File: src/rtl/seg_scan_to_bcd.sv
// seg_scan_to_bcd: decodes a multiplexed 7-segment scan bus back into a BCD frame with valid/ack handshake
// Ports:
//   i_clk, i_reset      rising-edge clock, synchronous active-high reset
//   i_segInput[6:0]     segment lines of the currently strobed digit
//   i_digitSel[N-1:0]   one-hot active-high digit strobe
//   i_frameAck          consumer accepts the frame on o_bcdOutput
//   o_bcdOutput[4N-1:0] delivered frame, digit d in bits [4d+3:4d]
//   o_frameValid        frame valid, held until acked
//   o_error             1-cycle pulse on capture of an undecodable pattern
//   o_overrun           1-cycle pulse when a completed frame is dropped
// Optional feature: define SEG_BLANK_EN to decode the all-zero pattern as blank code 4'hA.
module seg_scan_to_bcd #(
    parameter int NUM_DIGITS    = 4,
    parameter int STABLE_CYCLES = 3,
    parameter int CNT_W         = 4
) (
    input  logic                    i_clk,
    input  logic                    i_reset,
    input  logic [6:0]              i_segInput,
    input  logic [NUM_DIGITS-1:0]   i_digitSel,
    input  logic                    i_frameAck,
    output logic [4*NUM_DIGITS-1:0] o_bcdOutput,
    output logic                    o_frameValid,
    output logic                    o_error,
    output logic                    o_overrun
);
    typedef enum logic {COLLECT, HOLD} state_t;

    state_t                  state_q, state_d;
    logic [6:0]              seg_q, seg_d;
    logic [NUM_DIGITS-1:0]   sel_q, sel_d;
    logic [CNT_W-1:0]        cnt_q, cnt_d;
    logic                    done_q, done_d;
    logic [4*NUM_DIGITS-1:0] shadow_q, shadow_d;
    logic [4*NUM_DIGITS-1:0] bcd_q, bcd_d;
    logic [NUM_DIGITS-1:0]   mask_q, mask_d;
    logic                    err_q, err_d;
    logic                    ovr_q, ovr_d;
    logic                    same, onehot, capture, full, load;
    logic [4:0]              dec;

    // Returns {undecodable, bcd}.
    function automatic logic [4:0] decode(input logic [6:0] s);
        case (s)
            7'b1110111: decode = 5'h00;
            7'b0100100: decode = 5'h01;
            7'b0011111: decode = 5'h02;
            7'b0111110: decode = 5'h03;
            7'b1101100: decode = 5'h04;
            7'b1111010: decode = 5'h05;
            7'b1111011: decode = 5'h06;
            7'b0110100: decode = 5'h07;
            7'b1111111: decode = 5'h08;
            7'b1111110: decode = 5'h09;
`ifdef SEG_BLANK_EN
            7'b0000000: decode = 5'h0A;
`endif
            default:    decode = 5'h1F;
        endcase
    endfunction

    always_comb begin
        seg_d    = i_segInput;
        sel_d    = i_digitSel;
        same     = {seg_d, sel_d} == {seg_q, sel_q};
        onehot   = (sel_d != '0) && ((sel_d & (sel_d - 1'b1)) == '0);
        cnt_d    = !onehot ? '0 : !same ? CNT_W'(1) :
                   (cnt_q == CNT_W'(STABLE_CYCLES)) ? cnt_q : cnt_q + 1'b1;
        // done_q marks that the current stable window already captured, so a long hold captures only once
        capture  = (cnt_q == CNT_W'(STABLE_CYCLES)) && !done_q;
        done_d   = onehot && same && (done_q || capture);
        dec      = decode(seg_q);
        shadow_d = shadow_q;
        for (int i = 0; i < NUM_DIGITS; i++)
            if (capture && sel_q[i]) shadow_d[4*i +: 4] = dec[3:0];
        full     = &mask_q;
        // a capture on the completion edge starts the next frame in the cleared mask
        mask_d   = (full ? '0 : mask_q) | (capture ? sel_q : '0);
        load     = full && (state_q == COLLECT || i_frameAck);
        bcd_d    = load ? shadow_q : bcd_q;
        ovr_d    = full && !load;
        err_d    = capture && dec[4];
        state_d  = load ? HOLD : i_frameAck ? COLLECT : state_q;
    end

    always_ff @(posedge i_clk) begin
        if (i_reset) begin
            state_q  <= COLLECT;
            seg_q    <= '0;
            sel_q    <= '0;
            cnt_q    <= '0;
            done_q   <= 1'b0;
            shadow_q <= '0;
            bcd_q    <= '0;
            mask_q   <= '0;
            err_q    <= 1'b0;
            ovr_q    <= 1'b0;
        end else begin
            state_q  <= state_d;
            seg_q    <= seg_d;
            sel_q    <= sel_d;
            cnt_q    <= cnt_d;
            done_q   <= done_d;
            shadow_q <= shadow_d;
            bcd_q    <= bcd_d;
            mask_q   <= mask_d;
            err_q    <= err_d;
            ovr_q    <= ovr_d;
        end
    end

    assign o_bcdOutput  = bcd_q;
    assign o_frameValid = state_q == HOLD;
    assign o_error      = err_q;
    assign o_overrun    = ovr_q;
endmodule

File: config.mk
export PLATFORM = ihp-sg13g2
export DESIGN_NAME = seg_scan_to_bcd
export DESIGN_NICKNAME = d
export VERILOG_FILES = /design/src/rtl/seg_scan_to_bcd.sv
export SDC_FILE = /design/constraint.sdc
export NUM_CORES = 1
export LEC_CHECK = 0
export BUFFER_PORTS_ARGS = -buffer_cell sg13g2_buf_2
export CAP_MARGIN = 15
export CORE_MARGIN = 24
export CORE_UTILIZATION = 45
export CTS_CLUSTER_DIAMETER = 40
export CTS_CLUSTER_SIZE = 4
export DETAILED_ROUTE_END_ITERATION = 10
export GPL_ROUTABILITY_DRIVEN = 0
export GPL_TIMING_DRIVEN = 0
export PLACE_DENSITY = 0.71
export REMOVE_ABC_BUFFERS = 1
export SYNTH_ARGS = -nofsm -noshare
export SYNTH_HDL_FRONTEND = slang
export SYNTH_SLANG_ARGS = --single-unit
File: constraint.sdc
create_clock -name i_clk -period 1.09 [get_ports i_clk]
set_input_delay 0.218 -clock i_clk [delete_from_list [all_inputs] [get_ports i_clk]]
set_output_delay 0.218 -clock i_clk [all_outputs]
set_load 0.05 [all_outputs]
======== After elaboration in Yosys (flattened, before gate mapping) ========
Cells that the tools add are included.
word-level totals
  flip-flop bits (word level) ............. 55
  input bits .............................. 14
  output and inout bits ................... 19
  logic and storage cells ................. 62
cells by class
  $add $sub $neg .......................... 2
  eq/ne operators ......................... 13
  multiplexer cells ....................... 7
  bitwise gates (word level) .............. 5
  reductions and logical operators ........ 21
operator list
  cell                                                                    number
  5-bit case mux with 10 select lines                                     1
  7-bit equality test (second input constant)                             6
  7-bit by 6-bit equality test with 1-bit output (second input constant)  3
  11-bit equality test                                                    1
  1-bit logical AND                                                       11
  4-bit two-way mux                                                       2
  7-bit by 5-bit equality test with 1-bit output (second input constant)  1
  4-bit by 1-bit adder with 4-bit output (second input constant)          1
  4-bit bitwise AND                                                       1
  4-bit by 2-bit equality test with 1-bit output (second input constant)  1
  4-bit logical NOT                                                       1
  1-bit two-way mux                                                       4
  4-bit OR                                                                1
  4-bit AND reduction                                                     1
  4-bit nonzero test                                                      1
  4-bit by 1-bit subtractor with 4-bit output (second input constant)     1
  1-bit inverter                                                          3
  3-bit OR reduction                                                      1
  1-bit logical NOT                                                       2
  1-bit logical OR                                                        2
  2-bit != test (second input constant)                                   1
  2-bit nonzero test                                                      1
  2-bit OR reduction                                                      1

======== Longest topological paths before layout ========
Gate-level depths: netlist of the first run.
  word-level depth ........................ 6
  depth in mapped cells ................... 7
  gate-level depth less buffers ........... 5

======== Worst setup path before layout of the first run ========
OpenSTA, ideal clock, no wires.
  path kind ............................... register -> register
  start ................................... register cnt_q[0]
  end ..................................... register shadow_q[15]
  library setup time ...................... 0.129 ns
  data arrival time ....................... 0.935 ns
  required time ........................... 0.961 ns
  setup slack ............................. 0.027 ns
  stages on the path, launching flop included .. 7
  buffers on the path ..................... 1
  clock period less this slack ............ 1.063 ns
  path through ............................ dfrbpq_1 nand2_2 nor4_2 buf_8 nand2_2 or2_1 o21ai_1
between the ends
  cells in the longest elaborated chain, start to end .. 3
RTL lines
  what                                            RTL line  source
  start: declaration                              32        logic [CNT_W-1:0] cnt_q, cnt_d;
  start signal: assignment                        102       cnt_q <= cnt_d;
  4-bit by 2-bit equality test with 1-bit output  70        capture = (cnt_q == CNT_W'(STABLE_CYCLES)) && !done_q;
  1-bit logical AND                               70
  1-bit logical AND                               75        if (capture && sel_q[i]) shadow_d[4*i +: 4] = dec[3:0];
  end signal: assignment                          104       shadow_q <= shadow_d;
  end: declaration                                34        logic [4*NUM_DIGITS-1:0] shadow_q, shadow_d;
No other way between the ends.
A chain may end at the register's enable or synchronous reset.

======== Worst setup path after layout of the first run ========
  start ................................... register seg_q[0]
  end ..................................... register shadow_q[10]
between the ends
  cells in the longest elaborated chain, start to end .. 2
  elaborated cells on any way between the ends .. 11
  those cells by class .................... eq/ne: 10; mux: 1
RTL lines
  what                                         RTL line  source
  start: declaration                           30        logic [6:0] seg_q, seg_d;
  start signal: assignment                     100       seg_q <= seg_d;
  7-bit equality test (tied with other cells)  44        case (s)
  5-bit case mux with 10 select lines (*)      44
Mark *: on every way between the ends. The rest lies on a longest branch, timed or not.

==> summary.md, run 1 <==
| Metric | Value |
|---|---|
| Final period utilization | 1.045 |
| DRT antenna net count | 0 |
| Failing checks | setup timing |
| Non-Filler Instances | 403 |
| Diode count | 0 |
| Max_cap viols | 0 |
| Core area | 10100 um^2 |
| Syn_area_per_cell | 17.66 um^2 |
| Share of the synthesized area in the top cell type | 0.5631 |
| Synthesized cell area | 4785 um^2 |
| Power Density | 613.2 nW/um^2 |
| Initial DRT Pass Iterations | 4 |
| Clock sinks | 55 |
| Hold buffers post-CTS | 0 |
| Max-fanout violation count | 0 |
| HPWL after DPL | 6173 um |
| Final setup fails | 12 |
| Most common cell after layout, fill and taps aside | tiehi |
| Max VDD drop | 0.006736 V |
| Initial Util | 0.4739 |
| Clock root buffer | buf_4 |
| Share of layout cells above drive strength 1 | 0.2134 |
| Num rows | 26 |
| Unrepaired setup endpoints after global routing | yes |
| Worst skew pair latency | 230 ps |
| Worst path required time | 1180 ps |
| Switching Share | 0.1432 |
| 1st-iter DRT viols | 98 |
| Most frequent cells in the layout | 55 x tiehi, 43 x dfrbpq_1, 42 x buf_2, 40 x nand2_1, 36 x buf_1 |
| DRC Markers | 0 |
| Filler cells | 564 |
| WL/cell | 20.97 um |
| Post-layout net count | 418 |
| Layout Skew | 5.127 ps |
| Logic pwr share | 0.050 |
| CTS tree | done |
| Critical path arrival | 1230 ps |
| Syn. warnings | 1 |
| Worst setup path category | flop to flop |
| Yosys cell types | 30 |
| Sequential group share of total power | 0.756 |
| Clk pwr share | 0.193 |
| Slew @ Worst Pin | 237.1 ps |
| Hold_ws | 146.0 ps |
| Area Overhead vs Synth | 24.84% |
| Largest net degree at the start of global routing | 9 |
| Clock transition at path regs | 50 ps |
| CTS H-tree lvls | 3 |
| Status | finished with violations |
| Via count | 2128 |
| IO buf count | 32 |
| Via density | 5.280 |
| Leakage power | 277.7 nW |
| Routed wire length | 8451 um |
| Die height | 151.1 um |
| Tot GR Track Use | 0.05231 |
| CP Launch Type | flop |
| Hold Vio Cnt, Final | 0 |
| Worst min path class | primary input to flop |
| Max clock buf depth | 2 |
| Reg2reg setup slack | -50 ps |
| Die X | 151.1 um |
| Post-Place Cells | 360 |
| Minimum clock period | 1139 ps |
| Dominant cells by area after synthesis | dfrbpq_1 56%, a21oi_1 7.0%, nand2_1 6.1% |
| Post-route worst setup slack | -49.44 ps |
| GRT overflow | 0 |
| Synth Register Bits | 55 |
| Max Slew Vio Count | 0 |
| First-pass GRT wire length | 13470 um |
| Sequential area share after synthesis | 0.5631 |
| Max-slew headroom | 0.9054 |
| Initial antenna violation count | 0 |
| CP max FO | 7 |
| CTS Buf Count | 9 |
| Vias in the first global route | 2319 |
| Pint | 0.003138 W |
| Io pins | 33 |
| Post-Layout Inst Area | 5973 um^2 |
| Fin util | 0.5917 |
| Cell taking the most area after synthesis | dfrbpq_1 |
| Synth Instances | 271 |
| Die area | 22840 um^2 |
| Area post-placement | 5431 um^2 |
| Worst Setup End Kind | flop |
| Max Fclk | 877.6 MHz |
| Tapcells | 0 |
| Sw Pwr | 0.0005245 W |
==> metal layers <==
| layer | GRT usage | up-vias | routed length [um] |
|---|---|---|---|
| Metal1 | - | 1185 | - |
| Metal2 | 0.1255 | 901 | 4493 |
| Metal3 | 0.08407 | 40 | 3688 |
| Metal4 | 0.004922 | 2 | 253 |
| Metal5 | 0 | - | 15 |
==> cell type report <==
| class | count | area, um^2 | area share |
|---|---|---|---|
| inverters | 4 | 23.59 | 0.003949 |
| clock inverters | 1 | 5.443 | 0.0009113 |
| flip-flops and latches | 55 | 2716 | 0.4547 |
| multi-input cells | 197 | 1970 | 0.3299 |
| tie cells | 55 | 399.2 | 0.06683 |
| clock buffers | 9 | 130.6 | 0.02187 |
| repair buffers | 82 | 727.6 | 0.1218 |
==> per-stage QoR <==
stage	setup WS, ps	setup TNS (ps)	power, W
after floorplan	-82.14	-614.5	0.002884
final	-49.44	-339.0	0.003663
after CTS	0.5654	0	0.003667
after global routing	-154.3	-1806	0.003786
after global placement	-381.7	-9704	0.002937
after detailed placement	-344.1	-4917	0.002951
==> timing repair <==
action / in CTS / in global routing
pin swaps: 9 / 22
setup buffers: 21 / 14
endpoints found under the setup margin: 39 / 40
resized for setup: 22 / 19
==> power groups by stage <==
stage | combinational, W | clock (W) | sequential, W
after floorplan | 0.0000884 | 0 | 0.00280
after global placement | 0.000135 | 0 | 0.00280
after detailed placement | 0.000151 | 0 | 0.00280
after CTS | 0.000166 | 0.000736 | 0.00277
after global routing | 0.000204 | 0.000817 | 0.00277
final | 0.000184 | 0.000709 | 0.00277
==> logic make-up (layout without fill, tap and decap cells) <==
family | after synthesis | count (layout) | synth area share
flip-flops | 55 | 55 | 0.5631
other | 1 | 55 | 0.001517
XOR/XNOR | 14 | 14 | 0.04247
buffers and inverters | 18 | 96 | 0.03792
multiplexers | 1 | 1 | 0.003792
AO/OA/AOI/OAI | 59 | 59 | 0.1198
AND/OR/NAND/NOR | 123 | 123 | 0.2313
==> final timing paths <==
path                                          startpoint                         to  depth (start not counted)
worst min register to register  shadow_q[0]$_SDFFE_PP0P_   shadow_q[0]$_SDFFE_PP0P_                          2
worst min-delay path                       i_segInput[3]        seg_q[3]$_SDFF_PP0_                          2
worst max register to register       seg_q[0]$_SDFF_PP0_  shadow_q[10]$_SDFFE_PP0P_                          9
worst max-delay path                 seg_q[0]$_SDFF_PP0_  shadow_q[10]$_SDFFE_PP0P_                          9
==> registers in the layout, summed over array words and instances, names as in the netlist, 4 cells and up <==
signal and count:
seg_q 7, sel_q 4, cnt_q 4, o_bcdOutput 16
mask_q 4, shadow_q 16
==> synth_stat cells <==
cell type,number
dfrbpq_1,55
nand2_1,40
a21oi_1,37
nor3_1,20
o21ai_1,14
xnor2_1,13
nor2b_1,12
nand3b_1,11
nor2_1,11
buf_1,9
a221oi_1,6
nand2b_1,6
nand2_2,5
nand3_1,5
inv_1,4
or2_1,4
buf_8,3
nand4_1,3
and3_1,2
a21o_1,1
a22oi_1,1
and2_1,1
and4_1,1
buf_2,1
buf_4,1
mux2_1,1
nor2b_2,1
nor4_2,1
tiehi,1
xor2_1,1
==> critical path, stage by stage (launching register included) <==
cell and delay (ps):
dfrbpq_2 200, buf_8 70, buf_2 80, nand2b_1 90, nor2_1 40, a221oi_1 130, buf_2 150, buf_1 90
nor3_1 40, nor3_1 90
(Power assumes the default switching activity.)
==> run 2, diff against run 1 <==
PLACE_DENSITY = 0.68   (was 0.71)
==> run 2 against run 1 <==
Against the previous run: the run still ends with setup timing unresolved; final cell count stayed put; die area stayed put; critical path depth is 3 lower; via count is 1.4% higher; setup slack better by 16 ps; register-to-register slack better by 20 ps; sequential power hardly changed; combinational power is 3% lower; clock power hardly changed; maximum frequency is 1.4% higher; hold slack worse by 0.75 ps; non-clock buffer count stayed put.
==> summary.md, run 2 (synthesis results as in run 1) <==
| Metric | Value |
|---|---|
| Status | finished with violations |
| Failing checks | setup timing |
| Clock root buffer | buf_4 |
| CP Launch Type | flop |
| Post-Place Cells | 361 (+0.28%) |
| Num rows | 26 (unchanged) |
| Area post-placement | 5438 um^2 (+0.13%) |
| First-pass GRT wire length | 13220 um (-1.9%) |
| Max_cap viols | 0 (unchanged) |
| Die height | 151.1 um (unchanged) |
| Post-Layout Inst Area | 5973 um^2 (unchanged) |
| Power Density | 612.8 nW/um^2 (about the same) |
| Die X | 151.1 um (unchanged) |
| Max clock buf depth | 2 (unchanged) |
| Diode count | 0 (unchanged) |
| FF-to-FF path depth | 6 (-3) |
| DRT antenna net count | 0 (unchanged) |
| Reg2reg setup slack | -30 ps (+20 ps) |
| Initial DRT Pass Iterations | 4 (unchanged) |
| Minimum clock period | 1123 ps (-16.11 ps) |
| Initial Util | 0.4739 (unchanged) |
| Critical path arrival | 1240 ps (about the same) |
| Via density | 5.352 (+1.4%) |
| Worst Setup End Kind | flop |
| Tapcells | 0 (unchanged) |
| DRC Markers | 0 (unchanged) |
| Unrepaired setup endpoints after global routing | yes |
| Max Fclk | 890.2 MHz (+1.4%) |
| Initial antenna violation count | 0 (unchanged) |
| Hold Vio Cnt, Final | 0 (unchanged) |
| Max Slew Vio Count | 0 (unchanged) |
| Routed wire length | 8453 um (about the same) |
| Max VDD drop | 0.005441 V (-19%) |
| Metal3 routed WL | 3826 um (+3.7%) |
| Hold buffers post-CTS | 0 (unchanged) |
| 1st-iter DRT viols | 111 (+13%) |
| Core area | 10100 um^2 (unchanged) |
| WL Metal2 | 4395 um (-2.2%) |
| Max-slew headroom | 0.9095 (+0.004079) |
| Worst path required time | 1200 ps (+20 ps) |
| CTS H-tree lvls | 3 (unchanged) |
| Worst min path class | primary input to flop |
| Most frequent cells in the layout | 55 x tiehi, 45 x dfrbpq_1, 40 x nand2_1, 39 x buf_1, 39 x buf_2 |
| Die area | 22840 um^2 (unchanged) |
| Layout Skew | 4.250 ps (-0.8766 ps) |
| WL Metal4 | 209 um (-17%) |
| Share of layout cells above drive strength 1 | 0.2109 (-0.002481) |
| Via count | 2157 (+1.4%) |
| Post-route worst setup slack | -33.33 ps (+16.11 ps) |
| CP max FO | 7 (unchanged) |
| Io pins | 33 (unchanged) |
| Filler cells | 558 (-1.1%) |
| HPWL after DPL | 6252 um (+1.3%) |
| WL/cell | 20.98 um (about the same) |
| Max-fanout violation count | 0 (unchanged) |
| Hold Path Stages | 2 (unchanged) |
| Non-Filler Instances | 403 (unchanged) |
| Worst setup path category | flop to flop |
| CTS tree | done |
| Final period utilization | 1.031 (-0.01478) |
| Slew @ Worst Pin | 226.9 ps (-10.23 ps) |
| Largest net degree at the start of global routing | 9 (unchanged) |
| CTS Buf Count | 9 (unchanged) |
| Post-layout net count | 418 (unchanged) |
| Clock transition at path regs | 50 ps (about the same) |
| Tot GR Track Use | 0.05178 (-0.0005370) |
| GRT overflow | 0 (unchanged) |
| Most common cell after layout, fill and taps aside | tiehi |
| Area Overhead vs Synth | 24.84% (unchanged) |
| Leakage power | 279.4 nW (+0.61%) |
| Vias in the first global route | 2228 (-3.9%) |
| IO buf count | 32 (unchanged) |
| Worst skew pair latency | 230 ps (about the same) |
| Clock sinks | 55 (unchanged) |
| Final setup fails | 8 (-4) |
==> run 2: changes by cell type in the layout (fill, tap and decap cells not counted), moves of 2 or more <==
cell	change
buf_1	+3
buf_2	-3
dfrbpq_1	+2
dfrbpq_2	-2
==> run 2: worst paths after layout <==
check | start | end
setup reg to reg | seg_q[4]$_SDFF_PP0_ | shadow_q[0]$_SDFFE_PP0P_
setup / recovery | seg_q[4]$_SDFF_PP0_ | shadow_q[0]$_SDFFE_PP0P_
hold reg to reg | shadow_q[0]$_SDFFE_PP0P_ | shadow_q[0]$_SDFFE_PP0P_
hold / removal | i_segInput[4] | seg_q[4]$_SDFF_PP0_
==> run 2: worst max-delay path, cell delays in order, from the launching register on <==
cell and delay, ps:
dfrbpq_2 240, and2_2 140, and4_1 190, a221oi_1 50
buf_2 130, a221oi_1 180, nor3_1 70
==> run 2: repair_timing <==
action	in CTS	in global routing
pin swaps	16	16
gates resized for setup	24	15
setup buffers	19	15
endpoints found under the setup margin	40	32
==> run 2: routing by layer <==
| layer | vias to the layer above | GRT usage | share of wire |
|---|---|---|---|
| Metal2 | 938 | 0.1257 | 0.52 |
| Metal5 | - | 0 | 0.0027 |
| Metal1 | 1191 | - | - |
| Metal4 | 2 | 0 | 0.025 |
| Metal3 | 26 | 0.08580 | 0.45 |
==> run 2: final cells by class <==
cell class,instances,area [um^2],share of cell area
Inverter,4,23.59,0.003949
Clock buffer,9,130.6,0.02187
Timing Repair Buffer,82,713.1,0.1194
Tie cell,55,399.2,0.06683
Sequential cell,55,2713,0.4541
Multi-Input combinational cell,197,1989,0.3329
Clock inverter,1,5.443,0.0009113
==> run 2: metrics by stage <==
stage                       util  setup WS, ps  hold WS [ps]  total power (W)  setup TNS (ps)
after floorplan                -        -82.14         266.4         0.002884          -614.5
after global placement    0.5257        -395.9         283.9         0.002938          -10210
after detailed placement  0.5386        -398.4         285.7         0.002953           -5966
after CTS                 0.5751        -3.130         135.3         0.003677          -3.130
after global routing      0.5917        -134.5         121.1         0.003783           -1811
final                     0.5917        -33.33         145.3         0.003660          -152.7
==> run 2: report_power, final <==
part           switching, W  internal (W)  total [W]
clock network      0.000403      0.000307   0.000711
registers         0.0000231       0.00275    0.00277
logic              0.000100     0.0000793   0.000179
==> run 3, diff against run 2 <==
ABC_CLOCK_PERIOD_IN_PS = 1090   (was not set)
CORE_ASPECT_RATIO = 0.5   (was not set)
==> run 3 against run 2 <==
Against the previous run: the flow still finishes with violations (setup timing); clock skew fell by 2.2 ps; register-to-register slack improved by 20 ps; combinational power up 2%; final cell count increased by 2.2%.
==> summary.md, run 3 (synthesis results as in run 1) <==
| Metric | Value |
|---|---|
| Via count | 2227 (+3.2%) |
| Failing checks | setup timing |
| Fin util | 0.6223 (+0.03063) |
| Vias in the first global route | 2266 (+1.7%) |
| CTS H-tree lvls | 3 (unchanged) |
| Initial antenna violation count | 0 (unchanged) |
| Unrepaired setup endpoints after global routing | yes |
| CTS tree | done |
| Share of layout cells above drive strength 1 | 0.2184 (+0.007528) |
| Clock sinks | 55 (unchanged) |
| Via density | 5.405 (+0.99%) |
| Crit path launch | seg_q[5]$_SDFF_PP0_ |
| Max Slew Vio Count | 0 (unchanged) |
| HPWL after DPL | 6464 um (+3.4%) |
| Die area | 23440 um^2 (+2.6%) |
| Post-Place Cells | 361 (unchanged) |
| Post-layout net count | 427 (+2.2%) |
| Worst path required time | 1140 ps (-60 ps) |
| Max clock buf depth | 2 (unchanged) |
| Tot Pwr | 0.004040 W (+10%) |
| Reg2Reg Capture Point | shadow_q[12]$_SDFFE_PP0P_ |
| Max-fanout violation count | 0 (unchanged) |
| Critical path arrival | 1150 ps (-90 ps) |
| Core area | 9896 um^2 (-2.0%) |
| Die height | 120.9 um (-20%) |
| Io pins | 33 (unchanged) |
| Max Fclk | 906.3 MHz (+1.8%) |
| DRT antenna net count | 0 (unchanged) |
| Routed wire length | 9111 um (+7.8%) |
| Tapcells | 0 (unchanged) |
| Num rows | 18 (-31%) |
| Tot GR Track Use | 0.05300 (+0.001220) |
| Status | finished with violations |
| Initial Util | 0.4835 (+0.009559) |
| Largest net degree at the start of global routing | 9 (unchanged) |
| Worst R2R Start | seg_q[5]$_SDFF_PP0_ |
| DRC Markers | 0 (unchanged) |
| Hold Vio Cnt, Final | 0 (unchanged) |
| Worst Setup End Kind | flop |
| Initial DRT Pass Iterations | 4 (unchanged) |
| CP endpoint | shadow_q[12]$_SDFFE_PP0P_ |
| Most frequent cells in the layout | 55 x tiehi, 44 x dfrbpq_1, 44 x buf_2, 40 x buf_1, 39 x nand2_1 |
| Hold buffers post-CTS | 0 (unchanged) |
| Worst min path class | primary input to flop |
| Max VDD drop | 0.01086 V (+100%) |
| Clock root buffer | buf_8 |
| Clock transition at path regs | 30 ps (-20 ps) |
| Layout Skew | 2.022 ps (-2.229 ps) |
| Die X | 193.8 um (+28%) |
| CTS Buf Count | 9 (unchanged) |
| Max_cap viols | 0 (unchanged) |
| IO buf count | 32 (unchanged) |
| Minimum clock period | 1103 ps (-19.91 ps) |
| FF-to-FF path depth | 8 (+2) |
| Worst setup path category | flop to flop |
| Most common cell after layout, fill and taps aside | tiehi |
| Final period utilization | 1.012 (-0.01827) |
| Hold_ws | 206.1 ps (+60.81 ps) |
| Diode count | 0 (unchanged) |
| Power Density | 656.0 nW/um^2 (+7.1%) |
| Max-slew headroom | 0.9169 (+0.007383) |
| Reg2reg setup slack | -10 ps (+20 ps) |
| Final setup fails | 3 (-5) |
| WL/cell | 22.11 um (+5.4%) |
| CP Launch Type | flop |
| CP max FO | 7 (unchanged) |
| GRT overflow | 0 (unchanged) |
| 1st-iter DRT viols | 135 (+22%) |
| Non-Filler Instances | 412 (+2.2%) |
| Leakage power | 260.8 nW (-6.7%) |
| Slew @ Worst Pin | 208.4 ps (-18.51 ps) |
| Worst skew pair latency | 170 ps (-60 ps) |
| Post-route worst setup slack | -13.42 ps (+19.91 ps) |
| Area Overhead vs Synth | 28.71% |
| First-pass GRT wire length | 14050 um (+6.3%) |
run 3: changes by cell type in the layout (fill, tap and decap cells not counted), moves of 2 or more:
| cell | delta |
|---|---|
| buf_8 | +12 |
| buf_4 | -9 |
| nor3_1 | +2 |
| nor3_2 | -2 |
| buf_2 | +5 |
run 3: worst min-delay path by stage:
stage                         startpoint                     endpoint  slack [ps]  cells after the start
2_1_floorplan   shadow_q[0]$_SDFFE_PP0P_  o_bcdOutput[0]$_SDFFE_PP0P_         270                      2
3_3_place_gp   shadow_q[14]$_SDFFE_PP0P_    shadow_q[14]$_SDFFE_PP0P_         280                      2
3_5_place_dp    shadow_q[6]$_SDFFE_PP0P_     shadow_q[6]$_SDFFE_PP0P_         290                      2
4_1_cts                    i_segInput[1]          seg_q[1]$_SDFF_PP0_         200                      2
5_1_grt                    i_segInput[2]          seg_q[2]$_SDFF_PP0_         190                      2
6_report                   i_segInput[2]          seg_q[2]$_SDFF_PP0_         210                      2
run 3: routing by layer:
metal,routed length (um),share of wire,track usage,vias up
Metal5,0,0,0,-
Metal4,320,0.035,0,0
Metal3,3892,0.43,0.08439,51
Metal2,4897,0.54,0.1335,972
Metal1,-,-,-,1204
run 3: worst max-delay path, cell delays in order, from the launching register on:
cell      delay [ps]
dfrbpq_2         190
buf_8             80
nand2b_1          80
o21ai_1          120
a221oi_1         110
buf_2            120
buf_1             80
a221oi_1         140
nor3_1            60
run 3: final cells by class:
class	instances	area, um^2
Timing Repair Buffer	91	836.4
Sequential cell	55	2714
Inverter	4	21.77
Clock inverter	1	5.443
Fill cell	526	3738
Clock buffer	9	212.3
Multi-Input combinational cell	197	1969
Tie cell	55	399.2
run 3: power breakdown:
part / internal [W] / switching [W]
Sequential: 0.00276 / 0.0000226
Clock: 0.000611 / 0.000464
Combinational: 0.0000803 / 0.000102
run 3: per-stage QoR:
stage	setup WS [ps]	TNS [ps]	cell area (um^2)
after floorplan	-82.14	-614.5	5017
final	-13.42	-28.06	6158
after global routing	-90.24	-886.8	6158
after detailed placement	-388.8	-5546	5438
after CTS	0.3404	0	5935
after global placement	-366.3	-9386	5307
run 3: what timing repair did:
| item | CTS | global route |
|---|---|---|
| setup buffers | 23 | 20 |
| resized for setup | 24 | 17 |
| setup endpoints to repair | 39 | 36 |
| pin swaps | 10 | 21 |
